This run uses the IHP SG13G2 PDK with a modified .lib file. The gates' delay, capacitance and power values were changed, so the results differ from those of the original IHP SG13G2. The other PDK files (.lef, .gds, wire RC) are unchanged.

[src/rtl/mips_pkg.sv]
// Shared constants and types for the MIPS pipeline: ALUOp/funct/ALUCon encodings,
// the ID/EX register layout and the operand forwarding mux.
package mips_pkg;

  localparam int unsigned DataW = 32;
  localparam int unsigned RegW  = 5;

  localparam logic [1:0] ALUOP_MEM  = 2'b00;
  localparam logic [1:0] ALUOP_BR   = 2'b01;
  localparam logic [1:0] ALUOP_R    = 2'b10;
  localparam logic [1:0] ALUOP_SLTI = 2'b11;

  localparam logic [5:0] FUNCT_ADD = 6'b100000;
  localparam logic [5:0] FUNCT_SUB = 6'b100010;
  localparam logic [5:0] FUNCT_AND = 6'b100100;
  localparam logic [5:0] FUNCT_OR  = 6'b100101;
  localparam logic [5:0] FUNCT_SLT = 6'b101010;

  localparam logic [3:0] ALU_AND = 4'b0000;
  localparam logic [3:0] ALU_OR  = 4'b0001;
  localparam logic [3:0] ALU_ADD = 4'b0010;
  localparam logic [3:0] ALU_SUB = 4'b0110;
  localparam logic [3:0] ALU_SLT = 4'b0111;
  localparam logic [3:0] ALU_BAD = 4'b1111;

  typedef struct packed {
    logic             valid;
    logic [1:0]       alu_op;
    logic [5:0]       funct;
    logic [DataW-1:0] rs_data;
    logic [DataW-1:0] rt_data;
    logic [DataW-1:0] imm;
    logic [RegW-1:0]  rs;
    logic [RegW-1:0]  rt;
    logic [RegW-1:0]  rd;
    logic             alu_src;
    logic             reg_dst;
    logic             reg_write;
    logic             mem_read;
    logic             mem_write;
    logic             mem_to_reg;
  } ex_reg_t;

  // EX/MEM has priority over MEM/WB; register $0 is never forwarded.
  function automatic logic [DataW-1:0] fwd_sel(
    input logic [RegW-1:0]  idx,
    input logic [DataW-1:0] reg_data,
    input logic             exmem_we,
    input logic [RegW-1:0]  exmem_rd,
    input logic [DataW-1:0] exmem_res,
    input logic             memwb_we,
    input logic [RegW-1:0]  memwb_rd,
    input logic [DataW-1:0] memwb_res
  );
    logic [DataW-1:0] res;
    res = reg_data;
    if (exmem_we && (exmem_rd != '0) && (exmem_rd == idx)) begin
      res = exmem_res;
    end else if (memwb_we && (memwb_rd != '0) && (memwb_rd == idx)) begin
      res = memwb_res;
    end
    return res;
  endfunction

endpackage

[src/rtl/alu_control.sv]
// ALUOp/funct to 4-bit ALU control decoder; purely combinational so the
// multicycle datapath can share it.
module alu_control
  import mips_pkg::*;
(
  input  logic [1:0] alu_op_i,
  input  logic [5:0] funct_i,
  output logic [3:0] alu_con_o
);

  always_comb begin
    alu_con_o = ALU_BAD;
    unique case (alu_op_i)
      ALUOP_MEM:  alu_con_o = ALU_ADD;
      ALUOP_BR:   alu_con_o = ALU_SUB;
      ALUOP_SLTI: alu_con_o = ALU_SLT;
      ALUOP_R: begin
        case (funct_i)
          FUNCT_ADD: alu_con_o = ALU_ADD;
          FUNCT_SUB: alu_con_o = ALU_SUB;
          FUNCT_AND: alu_con_o = ALU_AND;
          FUNCT_OR:  alu_con_o = ALU_OR;
          FUNCT_SLT: alu_con_o = ALU_SLT;
          default:   alu_con_o = ALU_BAD;
        endcase
      end
      default: alu_con_o = ALU_BAD;
    endcase
  end

endmodule

[src/rtl/id_ex_stage.sv]
// ID/EX pipeline register with load-use stall detection, flush/hold handling,
// ALU control generation and EX-stage operand forwarding.
module id_ex_stage
  import mips_pkg::*;
(
  input  logic             clk,
  input  logic             reset,
  input  logic             id_valid,
  input  logic [1:0]       id_ALUOp,
  input  logic [5:0]       id_funct,
  input  logic [DataW-1:0] id_rs_data,
  input  logic [DataW-1:0] id_rt_data,
  input  logic [DataW-1:0] id_imm,
  input  logic [RegW-1:0]  id_rs,
  input  logic [RegW-1:0]  id_rt,
  input  logic [RegW-1:0]  id_rd,
  input  logic             id_ALUSrc,
  input  logic             id_RegDst,
  input  logic             id_RegWrite,
  input  logic             id_MemRead,
  input  logic             id_MemWrite,
  input  logic             id_MemtoReg,
  input  logic             flush,
  input  logic             hold,
  input  logic             exmem_RegWrite,
  input  logic [RegW-1:0]  exmem_rd,
  input  logic [DataW-1:0] exmem_result,
  input  logic             memwb_RegWrite,
  input  logic [RegW-1:0]  memwb_rd,
  input  logic [DataW-1:0] memwb_result,
  output logic [3:0]       ALUCon,
  output logic [DataW-1:0] a,
  output logic [DataW-1:0] b,
  output logic [DataW-1:0] store_data,
  output logic             ex_valid,
  output logic             ex_RegWrite,
  output logic             ex_MemRead,
  output logic             ex_MemWrite,
  output logic             ex_MemtoReg,
  output logic [RegW-1:0]  ex_wreg,
  output logic             stall_id
);

  ex_reg_t ex_q, ex_d, id_pkt;
  logic    load_use;
  logic    [DataW-1:0] fwd_rs, fwd_rt;

  always_comb begin
    id_pkt            = '0;
    id_pkt.valid      = id_valid;
    id_pkt.alu_op     = id_ALUOp;
    id_pkt.funct      = id_funct;
    id_pkt.rs_data    = id_rs_data;
    id_pkt.rt_data    = id_rt_data;
    id_pkt.imm        = id_imm;
    id_pkt.rs         = id_rs;
    id_pkt.rt         = id_rt;
    id_pkt.rd         = id_rd;
    id_pkt.alu_src    = id_ALUSrc;
    id_pkt.reg_dst    = id_RegDst;
    id_pkt.reg_write  = id_RegWrite;
    id_pkt.mem_read   = id_MemRead;
    id_pkt.mem_write  = id_MemWrite;
    id_pkt.mem_to_reg = id_MemtoReg;
  end

  assign load_use = id_valid & ex_q.valid & ex_q.mem_read & (ex_q.rt != '0) &
                    ((ex_q.rt == id_rs) | (ex_q.rt == id_rt));
  assign stall_id = load_use | hold;

  // Priority below reset: flush > hold > load-use bubble > load.
  always_comb begin
    ex_d = id_pkt;
    if (flush) begin
      ex_d = '0;
    end else if (hold) begin
      ex_d = ex_q;
    end else if (load_use) begin
      ex_d.valid      = 1'b0;
      ex_d.alu_src    = 1'b0;
      ex_d.reg_dst    = 1'b0;
      ex_d.reg_write  = 1'b0;
      ex_d.mem_read   = 1'b0;
      ex_d.mem_write  = 1'b0;
      ex_d.mem_to_reg = 1'b0;
    end
  end

  always_ff @(posedge clk) begin
    if (reset) begin
      ex_q <= '0;
    end else begin
      ex_q <= ex_d;
    end
  end

  alu_control u_alu_control (
    .alu_op_i  (ex_q.alu_op),
    .funct_i   (ex_q.funct),
    .alu_con_o (ALUCon)
  );

  always_comb begin
    fwd_rs = fwd_sel(ex_q.rs, ex_q.rs_data, exmem_RegWrite, exmem_rd, exmem_result,
                     memwb_RegWrite, memwb_rd, memwb_result);
    fwd_rt = fwd_sel(ex_q.rt, ex_q.rt_data, exmem_RegWrite, exmem_rd, exmem_result,
                     memwb_RegWrite, memwb_rd, memwb_result);
  end

  assign a          = fwd_rs;
  assign b          = ex_q.alu_src ? ex_q.imm : fwd_rt;
  assign store_data = fwd_rt;

  assign ex_valid    = ex_q.valid;
  assign ex_RegWrite = ex_q.reg_write  & ex_q.valid;
  assign ex_MemRead  = ex_q.mem_read   & ex_q.valid;
  assign ex_MemWrite = ex_q.mem_write  & ex_q.valid;
  assign ex_MemtoReg = ex_q.mem_to_reg & ex_q.valid;
  assign ex_wreg     = ex_q.reg_dst ? ex_q.rd : ex_q.rt;

endmodule

[config.mk]
export PLATFORM = ihp-sg13g2
export DESIGN_NAME = id_ex_stage
export DESIGN_NICKNAME = d
export VERILOG_FILES = /design/src/rtl/mips_pkg.sv /design/src/rtl/alu_control.sv /design/src/rtl/id_ex_stage.sv
export SDC_FILE = /design/constraint.sdc
export NUM_CORES = 1
export LEC_CHECK = 0
export BUFFER_PORTS_ARGS = -buffer_cell sg13g2_buf_2
export CORE_MARGIN = 35
export CORE_UTILIZATION = 52
export CTS_BUF_LIST = sg13g2_buf_8 sg13g2_buf_16
export CTS_CLUSTER_DIAMETER = 80
export DETAILED_ROUTE_END_ITERATION = 8
export GPL_ROUTABILITY_DRIVEN = 1
export LIB_FILES = /design/modified/sg13g2_stdcell_typ_1p20V_25C.lib
export PLACE_DENSITY_LB_ADDON = 0.2
export SYNTH_ARGS = -nofsm -noshare
export SYNTH_HDL_FRONTEND = slang
export SYNTH_SLANG_ARGS = --single-unit
[constraint.sdc]
create_clock -name clk -period 2.2 [get_ports clk]
set_clock_uncertainty 0.1 [all_clocks]
set_input_delay 0.22 -clock clk [delete_from_list [all_inputs] [get_ports clk]]
set_output_delay 0.22 -clock clk [all_outputs]
set_load 0.02 [all_outputs]
[ihp-sg13g2_excerpts/config.mk]
# From ihp-sg13g2/config.mk (excerpt)
# The design's config.mk overrides what is set with ?=.
export DONT_USE_CELLS += \
sg13g2_lgcp_1 \
sg13g2_sighold \
sg13g2_slgcp_1 \
sg13g2_dfrbp_2
export IO_PLACER_V ?= Metal2
export IO_PLACER_H ?= Metal3
export CORE_MARGIN ?= 17.5
export PLACE_DENSITY ?= 0.65
export MIN_ROUTING_LAYER    ?= Metal2
export MAX_ROUTING_LAYER    ?= Metal5
[ihp-sg13g2_excerpts/tech.lef]
# From ihp-sg13g2/lef/sg13g2_tech.lef (excerpt)
LAYER Metal2
  TYPE ROUTING ;
  DIRECTION VERTICAL ;
  PITCH 0.48 ;
  WIDTH 0.20 ;
END Metal2
LAYER Metal3
  TYPE ROUTING ;
  DIRECTION HORIZONTAL ;
  PITCH 0.42 ;
  WIDTH 0.20 ;
END Metal3
LAYER Metal4
  TYPE ROUTING ;
  DIRECTION VERTICAL ;
  PITCH 0.48 ;
  WIDTH 0.20 ;
END Metal4
LAYER Metal5
  TYPE ROUTING ;
  DIRECTION HORIZONTAL ;
  PITCH 0.42 ;
  WIDTH 0.20 ;
END Metal5
# From ihp-sg13g2/lef/sg13g2_stdcell.lef (excerpt)
SITE CoreSite
  CLASS CORE ;
  SIZE 0.48 BY 3.78 ;
END CoreSite
[ihp-sg13g2_excerpts/setRC.tcl]
# From ihp-sg13g2/setRC.tcl (excerpt)
# Resistance in kohm and capacitance in pF, per um of wire. Final timing uses extracted values instead.
set_layer_rc -layer Metal2 -resistance 2.53519E-03 -capacitance 1.69121E-04
set_layer_rc -layer Metal3 -resistance 1.54329E-03 -capacitance 1.82832E-04
set_layer_rc -layer Metal4 -resistance 6.31424E-04 -capacitance 1.66454E-04
set_layer_rc -layer Metal5 -resistance 6.84051E-04 -capacitance 8.57431E-05
set_wire_rc -signal -resistance 2.07259E-03 -capacitance 1.73072E-04
set_wire_rc -clock -resistance 2.48603E-03 -capacitance 1.44812E-04
[ihp-sg13g2_excerpts/modified/cells.lib]
/* Modified .lib (not the original IHP SG13G2 values) */
/* Excerpt of the modified library that the flow read. It holds, for a selection of cell families,
   the type with the most instances after synthesis of the first run. Some cells of the worst setup
   path after synthesis of the first run are included. Delay tables are given for some arcs of that
   path, cut to the rows and columns near its slews and loads. Where several tables fit an arc's
   edges, the slowest sets its delay; tables that set no delay on this path are left out. Further
   tables are examples, with their first few index points only. Everything else is left out. */
/* /design/modified/sg13g2_stdcell_typ_1p20V_25C.lib (modified) */
library (sg13g2_stdcell_typ_1p20V_25C) {
  delay_model : table_lookup;
  capacitive_load_unit (1,pf);
  leakage_power_unit : "1pW";
  time_unit : "1ns";
  voltage_unit : "1V";
  input_threshold_pct_fall : 50;
  input_threshold_pct_rise : 50;
  nom_voltage : 1.2;
  output_threshold_pct_fall : 50;
  output_threshold_pct_rise : 50;
  slew_lower_threshold_pct_fall : 20;
  slew_lower_threshold_pct_rise : 20;
  slew_upper_threshold_pct_fall : 80;
  slew_upper_threshold_pct_rise : 80;
  power_lut_template (POWER_7x7ds1) {
    variable_1 : input_transition_time;
    variable_2 : total_output_net_capacitance;
  }
  lu_table_template (TIMING_DELAY_7x7ds1) {
    variable_1 : input_net_transition;
    variable_2 : total_output_net_capacitance;
  }
  power_lut_template (passive_POWER_7x1ds1) {
    variable_1 : input_transition_time;
  }
  cell (sg13g2_a21oi_1) {
    area : 9.072;
    cell_leakage_power : 78.9891;
    pin (Y) {
      direction : "output";
      function : "!((A1*A2)+B1)";
      max_capacitance : 0.3;
      internal_power () {
        related_pin : "B1";
        rise_power (POWER_7x7ds1) {
          index_1 ("0.0186, 0.0966");
          index_2 ("0.001, 0.0234");
          values ( \
            "0.00240321, 0.0028827", \
            "0.00233951, 0.00261601" \
          );
        }
      }
    }
    pin (A1) {
      direction : "input";
      capacitance : 0.00313448;
    }
    pin (A2) {
      direction : "input";
      capacitance : 0.00317147;
    }
    pin (B1) {
      direction : "input";
      capacitance : 0.00299342;
    }
  }
  cell (sg13g2_a22oi_1) {
    area : 10.8486;
    pin (Y) {
      direction : "output";
      function : "!((A1*A2)+(B1*B2))";
      max_capacitance : 0.3;
      timing () {
        related_pin : "A2";
        timing_sense : negative_unate;
        timing_type : combinational;
        when : "(A1 * B1)";
        cell_fall (TIMING_DELAY_7x7ds1) {
          index_1 ("0.0966, 0.174");
          index_2 ("0.001, 0.0234");
          values ( \
            "0.0714997, 0.164422", \
            "0.0901894, 0.194143" \
          );
        }
      }
    }
    pin (A1) {
      direction : "input";
      capacitance : 0.00322775;
    }
    pin (A2) {
      direction : "input";
      capacitance : 0.00321952;
    }
    pin (B1) {
      direction : "input";
      capacitance : 0.00315938;
    }
    pin (B2) {
      direction : "input";
      capacitance : 0.00313601;
    }
  }
  cell (sg13g2_and3_1) {
    area : 12.7008;
    cell_leakage_power : 83.5973;
    pin (X) {
      direction : "output";
      function : "(A*B*C)";
      max_capacitance : 0.3;
    }
    pin (A) {
      direction : "input";
      capacitance : 0.00187643;
    }
    pin (B) {
      direction : "input";
      capacitance : 0.00186066;
    }
    pin (C) {
      direction : "input";
      capacitance : 0.00186664;
    }
  }
  cell (sg13g2_and4_1) {
    area : 14.5152;
    pin (X) {
      direction : "output";
      function : "(A*B*C*D)";
      max_capacitance : 0.3;
      timing () {
        related_pin : "D";
        timing_sense : positive_unate;
        timing_type : combinational;
        cell_rise (TIMING_DELAY_7x7ds1) {
          index_1 ("0.0186, 0.0966, 0.174");
          index_2 ("0.001, 0.0234, 0.039");
          values ( \
            "0.166206, 0.264793, 0.31897", \
            "0.199467, 0.298509, 0.352535", \
            "0.223895, 0.324182, 0.378195" \
          );
        }
      }
    }
    pin (A) {
      direction : "input";
      capacitance : 0.00175363;
    }
    pin (B) {
      direction : "input";
      capacitance : 0.00184688;
    }
    pin (C) {
      direction : "input";
      capacitance : 0.00184348;
    }
    pin (D) {
      direction : "input";
      capacitance : 0.00184937;
    }
  }
  cell (sg13g2_buf_1) {
    area : 7.2576;
    cell_leakage_power : 75.0156;
    pin (X) {
      direction : "output";
      function : "A";
      max_capacitance : 0.3;
    }
    pin (A) {
      direction : "input";
      capacitance : 0.00174281;
    }
  }
  cell (sg13g2_buf_2) {
    area : 9.072;
    pin (X) {
      direction : "output";
      function : "A";
      max_capacitance : 0.6;
      timing () {
        related_pin : "A";
        timing_sense : positive_unate;
        timing_type : combinational;
        cell_rise (TIMING_DELAY_7x7ds1) {
          index_1 ("0.0186, 0.0966, 0.174");
          index_2 ("0.001, 0.0468");
          values ( \
            "0.0661606, 0.148918", \
            "0.11034, 0.194373", \
            "0.138925, 0.224706" \
          );
        }
      }
    }
    pin (A) {
      direction : "input";
      capacitance : 0.00201683;
    }
  }
  cell (sg13g2_dfrbpq_1) {
    area : 48.9888;
    cell_leakage_power : 275.679;
    pin (Q) {
      direction : "output";
      function : "IQ";
      max_capacitance : 0.3;
      timing () {
        related_pin : "CLK";
        timing_sense : non_unate;
        timing_type : rising_edge;
        cell_rise (TIMING_DELAY_7x7ds1) {
          index_1 ("0.0186, 0.0966, 0.174");
          index_2 ("0.001, 0.0234");
          values ( \
            "0.234468, 0.332334", \
            "0.290824, 0.389553", \
            "0.329328, 0.427875" \
          );
        }
      }
    }
    pin (CLK) {
      direction : "input";
      capacitance : 0.00240962;
      internal_power () {
        rise_power (passive_POWER_7x1ds1) {
          index_1 ("0.0186, 0.0966, 0.174");
          values ( \
            "0.00784323, 0.00756895, 0.0075877" \
          );
        }
      }
    }
    pin (D) {
      direction : "input";
      capacitance : 0.00123507;
    }
    pin (RESET_B) {
      direction : "input";
      capacitance : 0.00442539;
    }
    ff (IQ,IQN) {
      clear : "RESET_B'";
      clocked_on : "CLK";
      next_state : "D";
    }
  }
  cell (sg13g2_inv_1) {
    area : 5.4432;
    cell_leakage_power : 31.5016;
    pin (Y) {
      direction : "output";
      function : "!(A)";
      max_capacitance : 0.3;
      timing () {
        related_pin : "A";
        timing_sense : negative_unate;
        timing_type : combinational;
        cell_rise (TIMING_DELAY_7x7ds1) {
          index_1 ("0.0186, 0.0966");
          index_2 ("0.001, 0.0234, 0.039");
          values ( \
            "0.0246776, 0.101876, 0.153764", \
            "0.0478001, 0.152855, 0.20681" \
          );
        }
      }
    }
    pin (A) {
      direction : "input";
      capacitance : 0.00260938;
    }
  }
  cell (sg13g2_mux2_1) {
    area : 18.144;
    cell_leakage_power : 118.243;
    pin (X) {
      direction : "output";
      function : "(!S*A0)+(S*A1)";
      max_capacitance : 0.3;
      timing () {
        related_pin : "A1";
        timing_sense : positive_unate;
        timing_type : combinational;
        cell_fall (TIMING_DELAY_7x7ds1) {
          index_1 ("0.0966, 0.174, 0.3294");
          index_2 ("0.001, 0.0234");
          values ( \
            "0.153123, 0.24328", \
            "0.181712, 0.274397", \
            "0.224369, 0.323435" \
          );
        }
      }
      internal_power () {
        related_pin : "S";
        rise_power (POWER_7x7ds1) {
          index_1 ("0.0186, 0.0966, 0.174");
          index_2 ("0.001, 0.0234, 0.039");
          values ( \
            "0.00735218, 0.00766047, 0.00768274", \
            "0.0072782, 0.00757085, 0.00761816", \
            "0.00725293, 0.00748823, 0.00753813" \
          );
        }
      }
    }
    pin (A0) {
      direction : "input";
      capacitance : 0.00300299;
    }
    pin (A1) {
      direction : "input";
      capacitance : 0.00311538;
    }
    pin (S) {
      direction : "input";
      capacitance : 0.00545433;
    }
  }
  cell (sg13g2_nand2_1) {
    area : 7.2576;
    cell_leakage_power : 68.2463;
    pin (Y) {
      direction : "output";
      function : "!(A*B)";
      max_capacitance : 0.3;
      timing () {
        related_pin : "A";
        timing_sense : negative_unate;
        timing_type : combinational;
        cell_rise (TIMING_DELAY_7x7ds1) {
          index_1 ("0.0186, 0.0966");
          index_2 ("0.001, 0.0234, 0.039");
          values ( \
            "0.0311237, 0.118999, 0.178232", \
            "0.0598767, 0.177433, 0.238779" \
          );
        }
      }
    }
    pin (A) {
      direction : "input";
      capacitance : 0.00207787;
    }
    pin (B) {
      direction : "input";
      capacitance : 0.00214425;
    }
  }
  cell (sg13g2_nor4_1) {
    area : 10.8864;
    cell_leakage_power : 78.8118;
    pin (Y) {
      direction : "output";
      function : "!(A+B+C+D)";
      max_capacitance : 0.3;
      timing () {
        related_pin : "A";
        timing_sense : negative_unate;
        timing_type : combinational;
        cell_rise (TIMING_DELAY_7x7ds1) {
          index_1 ("0.0186, 0.0966, 0.174");
          index_2 ("0.001, 0.0234, 0.039");
          values ( \
            "0.165694, 0.547121, 0.809337", \
            "0.20186, 0.584402, 0.847282", \
            "0.225957, 0.612014, 0.875415" \
          );
        }
      }
    }
    pin (A) {
      direction : "input";
      capacitance : 0.00301662;
    }
    pin (B) {
      direction : "input";
      capacitance : 0.00303303;
    }
    pin (C) {
      direction : "input";
      capacitance : 0.00300205;
    }
    pin (D) {
      direction : "input";
      capacitance : 0.00286092;
    }
  }
  cell (sg13g2_o21ai_1) {
    area : 9.072;
    cell_leakage_power : 64.5864;
    pin (Y) {
      direction : "output";
      function : "!((A1+A2)*B1)";
      max_capacitance : 0.3;
      timing () {
        related_pin : "A1";
        timing_sense : negative_unate;
        timing_type : combinational;
        cell_rise (TIMING_DELAY_7x7ds1) {
          index_1 ("0.0186, 0.0966");
          index_2 ("0.001, 0.0234, 0.039");
          values ( \
            "0.05481, 0.183374, 0.271407", \
            "0.0781856, 0.209946, 0.298211" \
          );
        }
      }
    }
    pin (A1) {
      direction : "input";
      capacitance : 0.0030344;
    }
    pin (A2) {
      direction : "input";
      capacitance : 0.00300654;
    }
    pin (B1) {
      direction : "input";
      capacitance : 0.00288867;
    }
  }
  cell (sg13g2_or2_1) {
    area : 9.072;
    cell_leakage_power : 109.15;
    pin (X) {
      direction : "output";
      function : "(A+B)";
      max_capacitance : 0.3;
      timing () {
        related_pin : "A";
        timing_sense : positive_unate;
        timing_type : combinational;
        cell_rise (TIMING_DELAY_7x7ds1) {
          index_1 ("0.0186, 0.0966, 0.174");
          index_2 ("0.001, 0.0234");
          values ( \
            "0.0479117, 0.10399", \
            "0.0795008, 0.136024", \
            "0.0998725, 0.157134" \
          );
        }
      }
    }
    pin (A) {
      direction : "input";
      capacitance : 0.00244406;
    }
    pin (B) {
      direction : "input";
      capacitance : 0.00227415;
    }
  }
  cell (sg13g2_tiehi) {
    area : 7.2576;
    cell_leakage_power : 34.259;
    pin (L_HI) {
      direction : "output";
      function : "1";
    }
  }
  cell (sg13g2_xnor2_1) {
    area : 14.5152;
    pin (Y) {
      direction : "output";
      function : "!(A^B)";
      max_capacitance : 0.3;
      timing () {
        related_pin : "A";
        timing_sense : positive_unate;
        timing_type : combinational;
        when : "B";
        cell_rise (TIMING_DELAY_7x7ds1) {
          index_1 ("0.0186, 0.0966");
          index_2 ("0.001, 0.0234, 0.039");
          values ( \
            "0.107199, 0.207127, 0.270718", \
            "0.152748, 0.254123, 0.318027" \
          );
        }
      }
    }
    pin (A) {
      direction : "input";
      capacitance : 0.004385;
    }
    pin (B) {
      direction : "input";
      capacitance : 0.00396888;
    }
  }
  cell (sg13g2_xor2_1) {
    area : 14.5152;
    cell_leakage_power : 170.032;
    pin (X) {
      direction : "output";
      function : "(A^B)";
      max_capacitance : 0.3;
    }
    pin (A) {
      direction : "input";
      capacitance : 0.00448131;
    }
    pin (B) {
      direction : "input";
      capacitance : 0.00400578;
    }
  }
}
The following results are with the modified .lib, not the original.
-- Word level (Yosys, flattened, before mapping)
Index checks and enable logic that the tools add are counted.
- bitwise operators: 10
- reduce and logical (&&, ||, !) cells: 11
- equality and inequality tests: 14
- mux-type cells: 10
- operators by type and width (cell ; number):
    32-bit 2-to-1 mux ; 5
    5-bit == test ; 6
    6-bit == test (second input constant) ; 5
    4-bit case mux with 5 select lines ; 1
    4-bit case mux with 4 select lines ; 1
    5-bit nonzero test ; 3
    1-bit bitwise AND ; 8
    1-bit logical AND ; 6
    6-bit 2-to-1 mux ; 1
    5-bit 2-to-1 mux ; 1
    2-bit == test (second input constant) ; 2
    2-bit by 1-bit == test with 1-bit output (second input constant) ; 1
    2-bit logical NOT ; 1
    1-bit OR ; 2
    2-bit OR reduction ; 1
    1-bit 2-to-1 mux ; 1
- input port bits: 206
- bits in registers: 126

-- Depth between registers and ports, before layout
Gate-level depths: netlist of the first run.
- word-level depth: 6
- depth in mapped cells: 9

-- Cells and area by module
From an unflattened synthesis of the first run, not the netlist that was laid out.
- cells, all modules: 1004
- area, all modules: 14540.3 sq um
- modules (own cells, without submodules) (module ; cells each ; sequential area each (sq um) ; times used ; area each (sq um)):
    id_ex_stage ; 989 ; 6172.6 ; 1 ; 14402.5
    alu_control ; 15 ; 0.0 ; 1 ; 137.9

-- Least setup slack after synthesis of the first run
Ideal clock, no wire load.
- path type: reg2out
- start: register ex_q[15] in the netlist's numbering
- end: output b[13]
- setup slack: 0.213 ns
- arrival: 1.667 ns
- stages on the path, launching flop included: 10
- cells stage by stage: dfrbpq_1 buf_2 xnor2_1 and4_1 buf_1 and2_1 buf_1 buf_1 a22oi_1 mux2_1
- word-level cells in the longest chain between the ends: 5
- elaborated cells between the ends (all ways): 7
- ends and longest elaborated chain (what ; line ; RTL):
    from (decl) ; id_ex_stage.sv:44 ; ex_reg_t ex_q, ex_d, id_pkt;
    from (signal assigned) ; id_ex_stage.sv:91 ; ex_q <= '0;
    from (signal assigned) ; id_ex_stage.sv:93 ; ex_q <= ex_d;
    5-bit == test ; mips_pkg.sv:59 ; end else if (memwb_we && (memwb_rd != '0) && (memwb_rd == idx)) begin
    1-bit logical AND ; mips_pkg.sv:59 ;
    32-bit 2-to-1 mux ; mips_pkg.sv:59 ;
    32-bit 2-to-1 mux * ; mips_pkg.sv:57 ; if (exmem_we && (exmem_rd != '0) && (exmem_rd == idx)) begin
    net store_data[13] ; id_ex_stage.sv:34 ; output logic [DataW-1:0] store_data,
    32-bit 2-to-1 mux * ; id_ex_stage.sv:111 ; assign b = ex_q.alu_src ? ex_q.imm : fwd_rt;
    to (decl) ; id_ex_stage.sv:33 ; output logic [DataW-1:0] b,
The timed path passes the listed nets; every way through them passes the cells marked *.

-- Worst setup path in the final report of the first run
- start: register ex_q[20] in the netlist's numbering
- end: output a[21]
- word-level cells in the longest chain between the ends: 4
- elaborated cells between the ends (all ways): 6
- ends and longest elaborated chain (what ; line ; RTL):
    5-bit == test ; mips_pkg.sv:59 ;
    1-bit logical AND ; mips_pkg.sv:59 ;
    32-bit 2-to-1 mux ; mips_pkg.sv:59 ;
    32-bit 2-to-1 mux * ; mips_pkg.sv:57 ;
    to (decl) ; id_ex_stage.sv:32 ; output logic [DataW-1:0] a,
Mark *: on every way between the ends. The rest lies on a longest branch, timed or not.

-- The excerpt's cells in the synthesized netlist of the first run
- instances and area (cell ; number ; total area (sq um)):
    nand2_1 ; 161 ; 1168.5
    a21oi_1 ; 137 ; 1242.9
    dfrbpq_1 ; 126 ; 6172.6
    mux2_1 ; 86 ; 1560.4
    buf_1 ; 85 ; 616.9
    inv_1 ; 58 ; 315.7
    a22oi_1 ; 37 ; 401.4
    o21ai_1 ; 36 ; 326.6
    nor4_1 ; 23 ; 250.4
    xor2_1 ; 17 ; 246.8
    and3_1 ; 14 ; 177.8
    xnor2_1 ; 11 ; 159.7
    buf_2 ; 7 ; 63.5
    or2_1 ; 5 ; 45.4
    and4_1 ; 1 ; 14.5
    tiehi ; 1 ; 7.3
    types not in the excerpt (12) ; 189 ; 1921.4
    all cells ; 994 ; 14691.6

-- Cell delays on the worst setup path before layout of the first run
Ideal clock, no wire load.
- path type: reg2out
- clock arrival at the launching flip-flop: 0.0000 ns
- arcs (cell ; pins ; edges ; slew at the input (ns) ; load (pF) ; cell delay (ns)):
    dfrbpq_1 ; CLK -> Q ; rise -> rise ; 0.0000 ; 0.0020 ; 0.2256
    buf_2 ; A -> X ; rise -> rise ; 0.0318 ; 0.0224 ; 0.1125
    xnor2_1 ; A -> Y ; rise -> rise ; 0.0673 ; 0.0019 ; 0.1396
    and4_1 ; D -> X ; rise -> rise ; 0.0742 ; 0.0018 ; 0.1933
    buf_1 ; A -> X ; rise -> rise ; 0.0412 ; 0.0175 ; 0.1272
    and2_1 ; B -> X ; rise -> rise ; 0.0951 ; 0.0018 ; 0.1232
    buf_1 ; A -> X ; rise -> rise ; 0.0288 ; 0.0136 ; 0.1075
    buf_1 ; A -> X ; rise -> rise ; 0.0769 ; 0.0327 ; 0.1968
    a22oi_1 ; A2 -> Y ; rise -> fall ; 0.1670 ; 0.0231 ; 0.1899
    mux2_1 ; A1 -> X ; fall -> fall ; 0.1513 ; 0.0200 ; 0.2513
- arrival: 1.6669 ns
- data required time: 1.8800 ns
- setup slack: 0.2131 ns

The following results are with the modified .lib, not the original.
==> metrics.cfg, run 1 <==
[outcome]
status=finished with violations
violations=fanout limit, setup timing

[pwr]
ir_worst_vdd_uv=8420
leakage_nw=307.5
power_density_mw_per_mm2=257.0

[drt]
viasPerCell=7.235
drc_errors=0
ant_nets=0
routed_wl_mm=80.38
wl_metal4_mm=16.58
drt-metal2-wl_mm=34.00
wl_metal3_mm=29.23
wl_per_cell_um=45.88
detail_route.iter0.violations=1878
drtPass1Iterations=5
route.vias.total=12680

[grt]
grt_pass1_wl_mm=95.71
first_global_vias=10990
grt_max_degree=17
grt_util_all_layers_pct=15.21
grt-ovfl-total=0
antenna_found_initial=1

[clock_network]
htree_levels=5
cts_tree=done
clk_latency_ns=0.42
clkTransAtPathRegs_ns=0.03
max-clock-path-buffers=3
cts-root-buf=buf_8
clock_sinks=126
numCtsBuffers=49

[worst_setup_path]
slowest_delay_ns=0.31
crit_chain=buf_1 -> buf_1 -> xnor2_1 -> nand3_1 -> nor4_2 -> buf_4 -> buf_2 -> buf_8 -> mux2_1 -> buf_8
slowest_stage=nor4_2
cp-end-kind=output port
worst_ep_required_time_ns=1.88
ff2ff_setup_slack_ns=0.06
path_max_fanout=8
start_kind=register
rr_startpoint=ex_q[14]$_SDFFE_PP0N_
worst-setup-path-type=reg2out
worst_r2r_path_depth=12
critical_path.endpoint=a[21]
r2r_end=ex_q[2]$_SDFFE_PP0N_
crit_arrival_ns=2.44
critPathLaunch=ex_q[20]$_SDFFE_PP0N_

[placement]
port_buffers=316
dp_hpwl_mm=41.20
dpl_cell_area_mm2=0.01884
gp_congestion=0.6134

[timing]
layout_setup_ws_ns=-0.5608
tightestPinTransition_ns=0.3900
drv_fanout=1
finalSetupViolCount=97
min_period_over_period_pct=125.5
min_period_ns=2.761
fmax_mhz=362.2
timing.final.max_slew_violations=0
fin_hold_ws_ns=0.1060
rsz0062_at_grt=true
finalHoldViolCount=0
slew_headroom_pct=84.45

[logic_synthesis]
synth.avg_cell_area_um2=14.78
synth_top_area_share_pct=42.01
synthDistinctLibCells=28
synth_warnings=1
synth_area_leader_cell=dfrbpq_1
ys_seq_area_share_pct=42.01
synth_area_leaders=dfrbpq_1, mux2_1, a21oi_1
syn_area_mm2=0.01469
ys_ff_latch=126
syn_inst=994

[cells_and_area]
area_growth_pct=76.65
layout.nets=1957
fillCellCount=420
drive_gt1_share_pct=29.30
fin_area_mm2=0.02596

[floorplan]
io-pin-count=317
start_util_pct=53.81
dieArea_mm2=0.05669
coreArea_mm2=0.02731
core.rowCount=43
die_w_um=238.1
die_height_um=238.1
tap_cells=0

[hold_path]
holdPathStages=4
hp-class=in2reg
hp-start=flush

[flow_run]
drv_cap=0

-- report_power, final --
group | internal, mW | switching (mW)
combinational | 0.651 | 0.589
clock | 2.24 | 0.890
sequential | 2.26 | 0.0378
total | 5.15 | 1.52
-- area by class of cell --
type,instances,area [µm²],area share (%)
diodes,1,5.443,0.02097
clock buffers,49,1504,5.795
clock inverters,2,10.89,0.04194
inverters,58,315.7,1.216
multi-input cells,715,7751,29.86
flip-flops and latches,126,6189,23.84
tie cells,126,914.5,3.523
repair buffers,675,9264,35.69
-- state kept, by name (all words and copies together) (netlist names) --
| signal | count |
|---|---|
| ex_valid | 1 |
| ex_q | 125 |
-- layer usage --
layer | part of all wire [%] | GRT usage (%) | vias up
Metal1 | - | - | 4868
Metal2 | 42 | 39.23 | 5958
Metal3 | 36 | 20.66 | 1755
Metal4 | 21 | 3.103 | 94
Metal5 | 0.72 | 0.1141 | -
-- cells in the final DEF (no fill, tap or decap) --
cell type	Yosys	final
nor4_2	1	21
buf_2	7	267
a21oi_1	137	133
nand3_1	10	10
a21oi_2	0	4
mux2_2	0	3
buf_8	0	164
and2_1	5	4
or2_1	5	5
nand2_1	161	159
xnor2_1	11	11
nor4_1	23	3
dlygate4sd3_1	0	126
dfrbpq_2	0	9
a22oi_1	37	37
o21ai_1	36	36
inv_1	58	60
buf_1	85	128
nand3b_1	7	7
a21o_1	18	18
mux2_1	86	83
and4_2	0	1
and3_1	14	14
antennanp	0	1
buf_4	2	9
nor3_2	0	1
nand2_2	1	3
nor2_1	2	2
dfrbpq_1	126	117
nand4_1	1	1
and2_2	0	1
xor2_1	17	17
buf_16	0	30
nor3_1	4	3
nand2b_1	121	121
a221oi_1	17	17
tiehi	1	126
-- kinds of logic (layout without fill, tap and decap cells) --
logic type	after synthesis	count (layout)	synth area share, %
other	1	127	0.04940
DFF	126	126	42.01
buffers and inverters	152	784	6.978
xor gates and xnor gates	28	28	2.766
and+or+nand+nor	356	356	20.92
AOI/OAI and AO/OA	245	245	16.65
muxes	86	86	10.62
-- worst max-delay path: cells and delay by family, from the launching register on --
family                 cells  cell delay, ns
AND/OR/NAND/NOR            2            0.52
flip-flops                 1            0.28
XOR/XNOR                   1            0.14
buffers and inverters      6            0.84
multiplexers               1            0.24
-- timing repair --
item	in CTS	in global routing
endpoints found under the setup margin	96	97
pin swaps	78	50
hold endpoints to repair	126	0
gates resized for setup	234	105
setup buffers	56	43
hold buffers	126	0
-- worst min-delay path by stage --
stage,endpoint,slack [ns]
3_3_place_gp,ex_q[2]$_SDFFE_PP0N_,0.29
3_5_place_dp,ex_q[1]$_SDFFE_PP0N_,0.30
6_report,ex_q[4]$_SDFFE_PP0N_,0.11
5_1_grt,ex_q[4]$_SDFFE_PP0N_,0.07
2_1_floorplan,ex_q[0]$_SDFFE_PP0N_,0.25
4_1_cts,ex_q[4]$_SDFFE_PP0N_,0.02
-- cells in the mapped netlist --
library cell  number
a21o_1            18
a21oi_1          137
a221oi_1          17
a22oi_1           37
and2_1             5
and3_1            14
and4_1             1
buf_1             85
buf_2              7
buf_4              2
dfrbpq_1         126
inv_1             58
mux2_1            86
nand2_1          161
nand2_2            1
nand2b_1         121
nand3_1           10
nand3b_1           7
nand4_1            1
nor2_1             2
nor3_1             4
nor4_1            23
nor4_2             1
o21ai_1           36
or2_1              5
tiehi              1
xnor2_1           11
xor2_1            17
-- stage by stage --
stage | setup WS [ns] | power (mW) | util, % | TNS [ns] | instances
2_1_floorplan | 0.2131 | 2.652 | - | 0 | 1119
3_3_place_gp | 0.04214 | 2.970 | 68.99 | 0 | 1486
3_5_place_dp | -0.01841 | 2.983 | 68.99 | -0.03120 | 1486
4_1_cts | -0.2303 | 6.307 | 91.34 | -11.59 | 1717
5_1_grt | -0.6337 | 6.797 | 95.05 | -45.56 | 1752
6_report | -0.5608 | 6.670 | 95.05 | -38.20 | 1752
No activity file was read; power rests on OpenSTA's default activity.
==> run 2, diff against run 1 <==
Settings changed: ABC_AREA from default to 1, CORE_MARGIN 35 to 30, CORE_UTILIZATION 52 to 53.
The following results are with the modified .lib, not the original.
==> run 2 against run 1 <==
  * The run still ends with fanout limit, setup timing unresolved
  * Critical path depth grew 2
  * Wire length is 30% lower
  * Largest cell class unchanged
  * First-iteration DRC count down 52%
  * Combinational power fell by 26%
  * Highest routed layer unchanged
==> metrics.cfg, run 2 <==
[placement]
port_buffers=316
dp_hpwl_mm=39.75
dpl_cell_area_mm2=0.01883
dp.cells=1664
gp_congestion=0.6289

[cells_and_area]
layout.nets=2072
area_growth_pct=57.61
fin_area_mm2=0.02412
mostFrequentLayoutCell=nand2_1
final_cell_mix=nand2_1, buf_2, o21ai_1
final_cells=1866
antenna_cells=0
postLayoutCoreUtil_pct=85.60
largest_register_ffs=125
max_flop_register=ex_q
drive_gt1_share_pct=26.96

[worst_setup_path]
crit_chain=buf_8 -> nor2_2 -> o21ai_1 -> nor2b_2 -> nand3_1 -> buf_2 -> buf_1 -> buf_8 -> o21ai_1 -> o21ai_1 -> o21ai_1 -> buf_8
cpMostUsedCell=o21ai_1
slowest_stage=dfrbpq_2
cp_num_buf_inv=5
path_delay_family=buffers and inverters
slowest_delay_ns=0.30
cp-end-kind=output port
path_max_fanout=6
worst-setup-path-type=reg2out
crit_arrival_ns=2.05
worst_ep_required_time_ns=1.88
start_kind=register

[clock_network]
numCtsBuffers=49
clk_latency_ns=0.40
clock_sinks=126
cts_tree=done
max-clock-path-buffers=3
clkTransAtPathRegs_ns=0.03
cts-root-buf=buf_8
htree_levels=5

[hold_path]
hp-class=in2reg

[grt]
grt-ovfl-total=0
grt_max_degree=17
antenna_found_initial=0
first_global_vias=10170
grt_util_all_layers_pct=13.09
grt_pass1_wl_mm=76.56

[logic_synthesis]
ys_seq_area_share_pct=40.33
ys_ff_latch=126
synth_top_area_share_pct=40.33
synth_area_leader_cell=dfrbpq_1
syn_area_mm2=0.01531
syn_inst=1169
synth_warnings=1
synth.most_common_cell=nand2_1
ys.flop_type=dfrbpq_1
netlist_top_cells_count=nand2_1, o21ai_1, a21oi_1
synth.avg_cell_area_um2=13.09
synth_area_leaders=dfrbpq_1, nand2_1, o21ai_1
synthDistinctLibCells=33

[pwr]
pwr-share-comb_pct=14.7
ir_worst_vdd_uv=7374
intPower_mw=4.982
leakage_nw=329.1
p_clk_share_pct=48.6
p_sw_share_pct=20.09
seqPwrFrac_pct=36.7
p_switching_mw=1.252
power_density_mw_per_mm2=258.4

[flow_run]
drv_cap=0

[timing]
finalSetupViolCount=93
tightestPinTransition_ns=0.3662
drv_fanout=1
slew_headroom_pct=85.40
min_period_over_period_pct=107.8
layout_setup_ws_ns=-0.1710
finalHoldViolCount=0
timing.final.max_slew_violations=0
fin_tns_setup_ns=-5.469
min_period_ns=2.371
fmax_mhz=421.8
rsz0062_at_grt=true

[drt]
drtPass1Iterations=5
routed_wl_mm=56.35
drc_errors=0
drt-metal2-wl_mm=28.21
wl_metal4_mm=5.106
route.vias.total=10860
ant_nets=0
wl_per_cell_um=30.20
viasPerCell=5.819
detail_route.iter0.violations=897
wl_metal3_mm=22.99

[floorplan]
tap_cells=0
dieArea_mm2=0.05287
die_w_um=229.9
core.rowCount=44
io-pin-count=317
coreArea_mm2=0.02818
start_util_pct=54.31
die_height_um=229.9

[outcome]
status=finished with violations
violations=fanout limit, setup timing

run 2: worst paths after layout:
path | from | end | cells past startpoint | slack [ns]
worst min register to register | ex_q[3]$_SDFFE_PP0N_ | ex_q[3]$_SDFFE_PP0N_ | 2 | 0.32
worst max-delay path | ex_q[13]$_SDFFE_PP0N_ | b[1] | 12 | -0.17
worst min-delay path | hold | ex_q[117]$_SDFFE_PP0N_ | 4 | 0.08
worst max register to register | ex_q[13]$_SDFFE_PP0N_ | ex_q[5]$_SDFFE_PP0N_ | 10 | 0.41
run 2: per-layer routing:
layer,vias to the layer above,part of all wire [%],global-route usage [%]
Metal1,5089,-,-
Metal2,5058,50,33.88
Metal3,704,41,19.18
Metal4,8,9.1,1.043
Metal5,-,0.087,0
run 2: cell type report:
cell class	instances	area, µm²
inverters	152	889.1
clock buffers	49	1504
flip-flops and latches	126	6185
tie cells	126	914.5
repair buffers	614	7557
multi-input cells	797	7063
clock inverters	2	10.89
fillers	962	4057
run 2: worst min-delay path, stage by stage:
cell	delay, ns
buf_2	0.09
buf_1	0.11
nand2_1	0.06
a21oi_1	0.05
run 2: power by group through the flow:
stage	Clock, mW	Combinational [mW]	Sequential [mW]
final	3.03	0.919	2.29
after CTS	3.02	0.816	2.28
after floorplan	0	0.352	2.29
after global routing	3.13	0.984	2.29
after detailed placement	0	0.630	2.30
after global placement	0	0.622	2.30
run 2: metrics by stage:
stage	worst slack (ns)	hold WS [ns]	total power, mW
6_report	-0.1710	0.07842	6.234
5_1_grt	-0.3299	0.08688	6.408
4_1_cts	-0.07933	0.06327	6.118
3_5_place_dp	0.01859	0.3087	2.933
3_3_place_gp	0.06546	0.3025	2.923
2_1_floorplan	0.5718	0.2580	2.645
run 2: kinds of logic (layout without fill, tap and decap cells):
family / Yosys count / count (layout) / share of synthesized area, %
simple gates: 408 / 408 / 21.38
buf+inv: 245 / 817 / 14.37
mux: 1 / 1 / 0.1185
other cells: 1 / 126 / 0.04742
xor+xnor: 20 / 20 / 1.897
flops: 126 / 126 / 40.33
compound gates: 368 / 368 / 21.86
run 2: timing repair:
item	in CTS	in global routing
setup buffers	10	17
pin swaps	16	33
hold buffers	126	0
hold endpoints to repair	126	0
gates resized for setup	92	107
endpoints found under the setup margin	96	97
==> run 3, diff against run 2 <==
Settings changed: BUFFER_PORTS_ARGS -buffer_cell sg13g2_buf_2 to default, CAP_MARGIN from default to 30, CORE_UTILIZATION 53 to 55, DONT_BUFFER_PORTS from default to 1.
The following results are with the modified .lib, not the original.
==> run 3 against run 2 <==
  * The run ends with hold timing, fanout limit, setup timing unresolved
  * Core utilization is 2.0 points lower
  * Via count is 5.7% lower
  * Non-clock buffer count shrank 185
  * Register-to-register slack got worse by 0.33 ns
  * Worst setup slack lost 0.044 ns
  * Final area is 4.0% lower
  * Worst hold slack worse by 0.12 ns
  * Fmax decreased by 1.8%
  * Sequential share of layout area rose by 1.1 points
==> metrics.cfg, run 3 (same netlist as run 2, synthesis figures left out) <==
[cells_and_area]
largest_register_ffs=125
mostFrequentLayoutCell=nand2_1
fillCellCount=967
area.sequential_mm2=0.006191
layout.nets=1887
area_growth_pct=51.26
multi_input_area_mm2=0.006998
max_flop_register=ex_q
drive_gt1_share_pct=14.22
antenna_cells=0
final_cell_mix=nand2_1, dlygate4sd3_1, o21ai_1

[grt]
grt_max_degree=127
grt_pass1_wl_mm=74.08
antenna_found_initial=0
grt_util_all_layers_pct=13.03
grt-ovfl-total=0
first_global_vias=9476

[drt]
drc_errors=0
route.vias.total=10240
viasPerCell=6.093
detail_route.iter0.violations=902
drtPass1Iterations=5
ant_nets=0
wl_per_cell_um=32.54
routed_wl_mm=54.70

[clock_network]
clk_latency_ns=0.40
htree_levels=5
cts-root-buf=buf_8
cts_tree=done
numCtsBuffers=49
clkTransAtPathRegs_ns=0.03
clock_sinks=126
max-clock-path-buffers=3

[worst_setup_path]
crit_arrival_ns=2.09
cp_num_buf_inv=4
worst_r2r_path_depth=9
r2r_end=ex_q[2]$_SDFFE_PP0N_
crit_chain=buf_8 -> or2_1 -> nand2_2 -> nor2b_2 -> nand3_1 -> buf_1 -> buf_8 -> buf_1 -> o21ai_1 -> o21ai_1 -> o21ai_1
slowest_stage=dfrbpq_2
path_max_fanout=6
slowest_delay_ns=0.29
cpMostUsedCell=o21ai_1
start_kind=register
worst_ep_required_time_ns=1.88
ff2ff_setup_slack_ns=0.08
rr_startpoint=ex_q[12]$_SDFFE_PP0N_
worst-setup-path-type=reg2out
cp-end-kind=output port
path_delay_family=simple AND/OR/NAND/NOR gates

[timing]
min_period_ns=2.415
min_period_over_period_pct=109.8
fmax_mhz=414.1
finalSetupViolCount=69
rsz0062_at_grt=true
fin_hold_ws_ns=-0.03762
timing.final.max_slew_violations=0
tightestPinTransition_ns=0.3239
fin_tns_setup_ns=-7.229
layout_setup_ws_ns=-0.2148
drv_fanout=1
finalHoldViolCount=2
slew_headroom_pct=87.08

[pwr]
power_density_mw_per_mm2=261.5
p_sw_share_pct=19.36
intPower_mw=4.881
seqPwrFrac_pct=37.8
p_clk_share_pct=49.9
leakage_nw=339.6
pwr-share-comb_pct=12.3
p_switching_mw=1.172
ir_worst_vdd_uv=7550

[floorplan]
tap_cells=0
dieArea_mm2=0.05145
start_util_pct=55.25
io-pin-count=317
core.rowCount=44
die_w_um=226.8
coreArea_mm2=0.02770
die_height_um=226.8

[outcome]
status=finished with violations
violations=hold timing, fanout limit, setup timing

[hold_path]
min_to=ex_q[40]$_SDFFE_PP0N_
hp-start=hold
hp-class=in2reg
holdPathStages=2

[placement]
gp_congestion=0.6588
port_buffers=0
pre_cts_ws_ns=0.1253
dp_hpwl_mm=35.85

[flow_run]
drv_cap=0

-- run 3: changes by cell type in the layout (fill, tap and decap cells not counted), moves of 16 or more --
cell	change
a21oi_2	-21
inv_1	-17
buf_8	-16
a21oi_1	+21
buf_1	-31
inv_4	+21
buf_2	-256
dlygate4sd3_1	+123
-- run 3: area by class of cell --
cell class	instances	share of cell area [%]
sequential	126	26.74
inverter	152	4.303
clock inverter	2	0.04702
tie	126	3.950
multi-input combinational	797	30.23
clock buffer	49	6.497
timing repair buffer	429	28.24
-- run 3: routing by layer --
| metal | wire (µm) | GRT usage (%) | up-vias |
|---|---|---|---|
| Metal2 | 26370 | 32.08 | 4816 |
| Metal1 | - | - | 4725 |
| Metal5 | 113 | 0 | - |
| Metal3 | 22860 | 19.98 | 685 |
| Metal4 | 5356 | 1.440 | 16 |
-- run 3: worst max-delay path by stage --
stage	depth (start not counted)	to	slack, ns	startpoint
floorplan	10	b[11]	0.57	ex_q[13]$_SDFFE_PP0N_
global placement	10	b[16]	0.15	ex_q[14]$_SDFFE_PP0N_
detailed placement	10	b[27]	0.13	ex_q[14]$_SDFFE_PP0N_
CTS	10	b[1]	-0.12	ex_q[11]$_SDFFE_PP0N_
global route	10	b[2]	-0.33	ex_q[11]$_SDFFE_PP0N_
finish	11	b[8]	-0.21	ex_q[11]$_SDFFE_PP0N_
-- run 3: power by group through the flow --
stage	Sequential, mW	Clock, mW	Combinational (mW)
after floorplan	2.29	0	0.352
after global placement	2.30	0	0.407
after detailed placement	2.30	0	0.411
after CTS	2.29	3.02	0.661
after global routing	2.29	3.15	0.797
final	2.29	3.02	0.745
-- run 3: per-stage QoR --
stage | util [%] | power, mW | cells | cell area (µm²)
finish | 83.57 | 6.053 | 1681 | 23150
global placement | 56.87 | 2.708 | 1319 | 15750
detailed placement | 56.87 | 2.714 | 1319 | 15750
floorplan | - | 2.645 | 1294 | 16210
CTS | 79.28 | 5.970 | 1631 | 21960
global route | 83.57 | 6.233 | 1681 | 23150
-- run 3: timing repair --
item | in CTS | in global routing
resized for setup | 113 | 135
endpoints found under the hold margin | 126 | 0
setup buffers | 12 | 50
hold buffers | 249 | 0
pin swaps | 18 | 71
setup endpoints to repair | 93 | 104
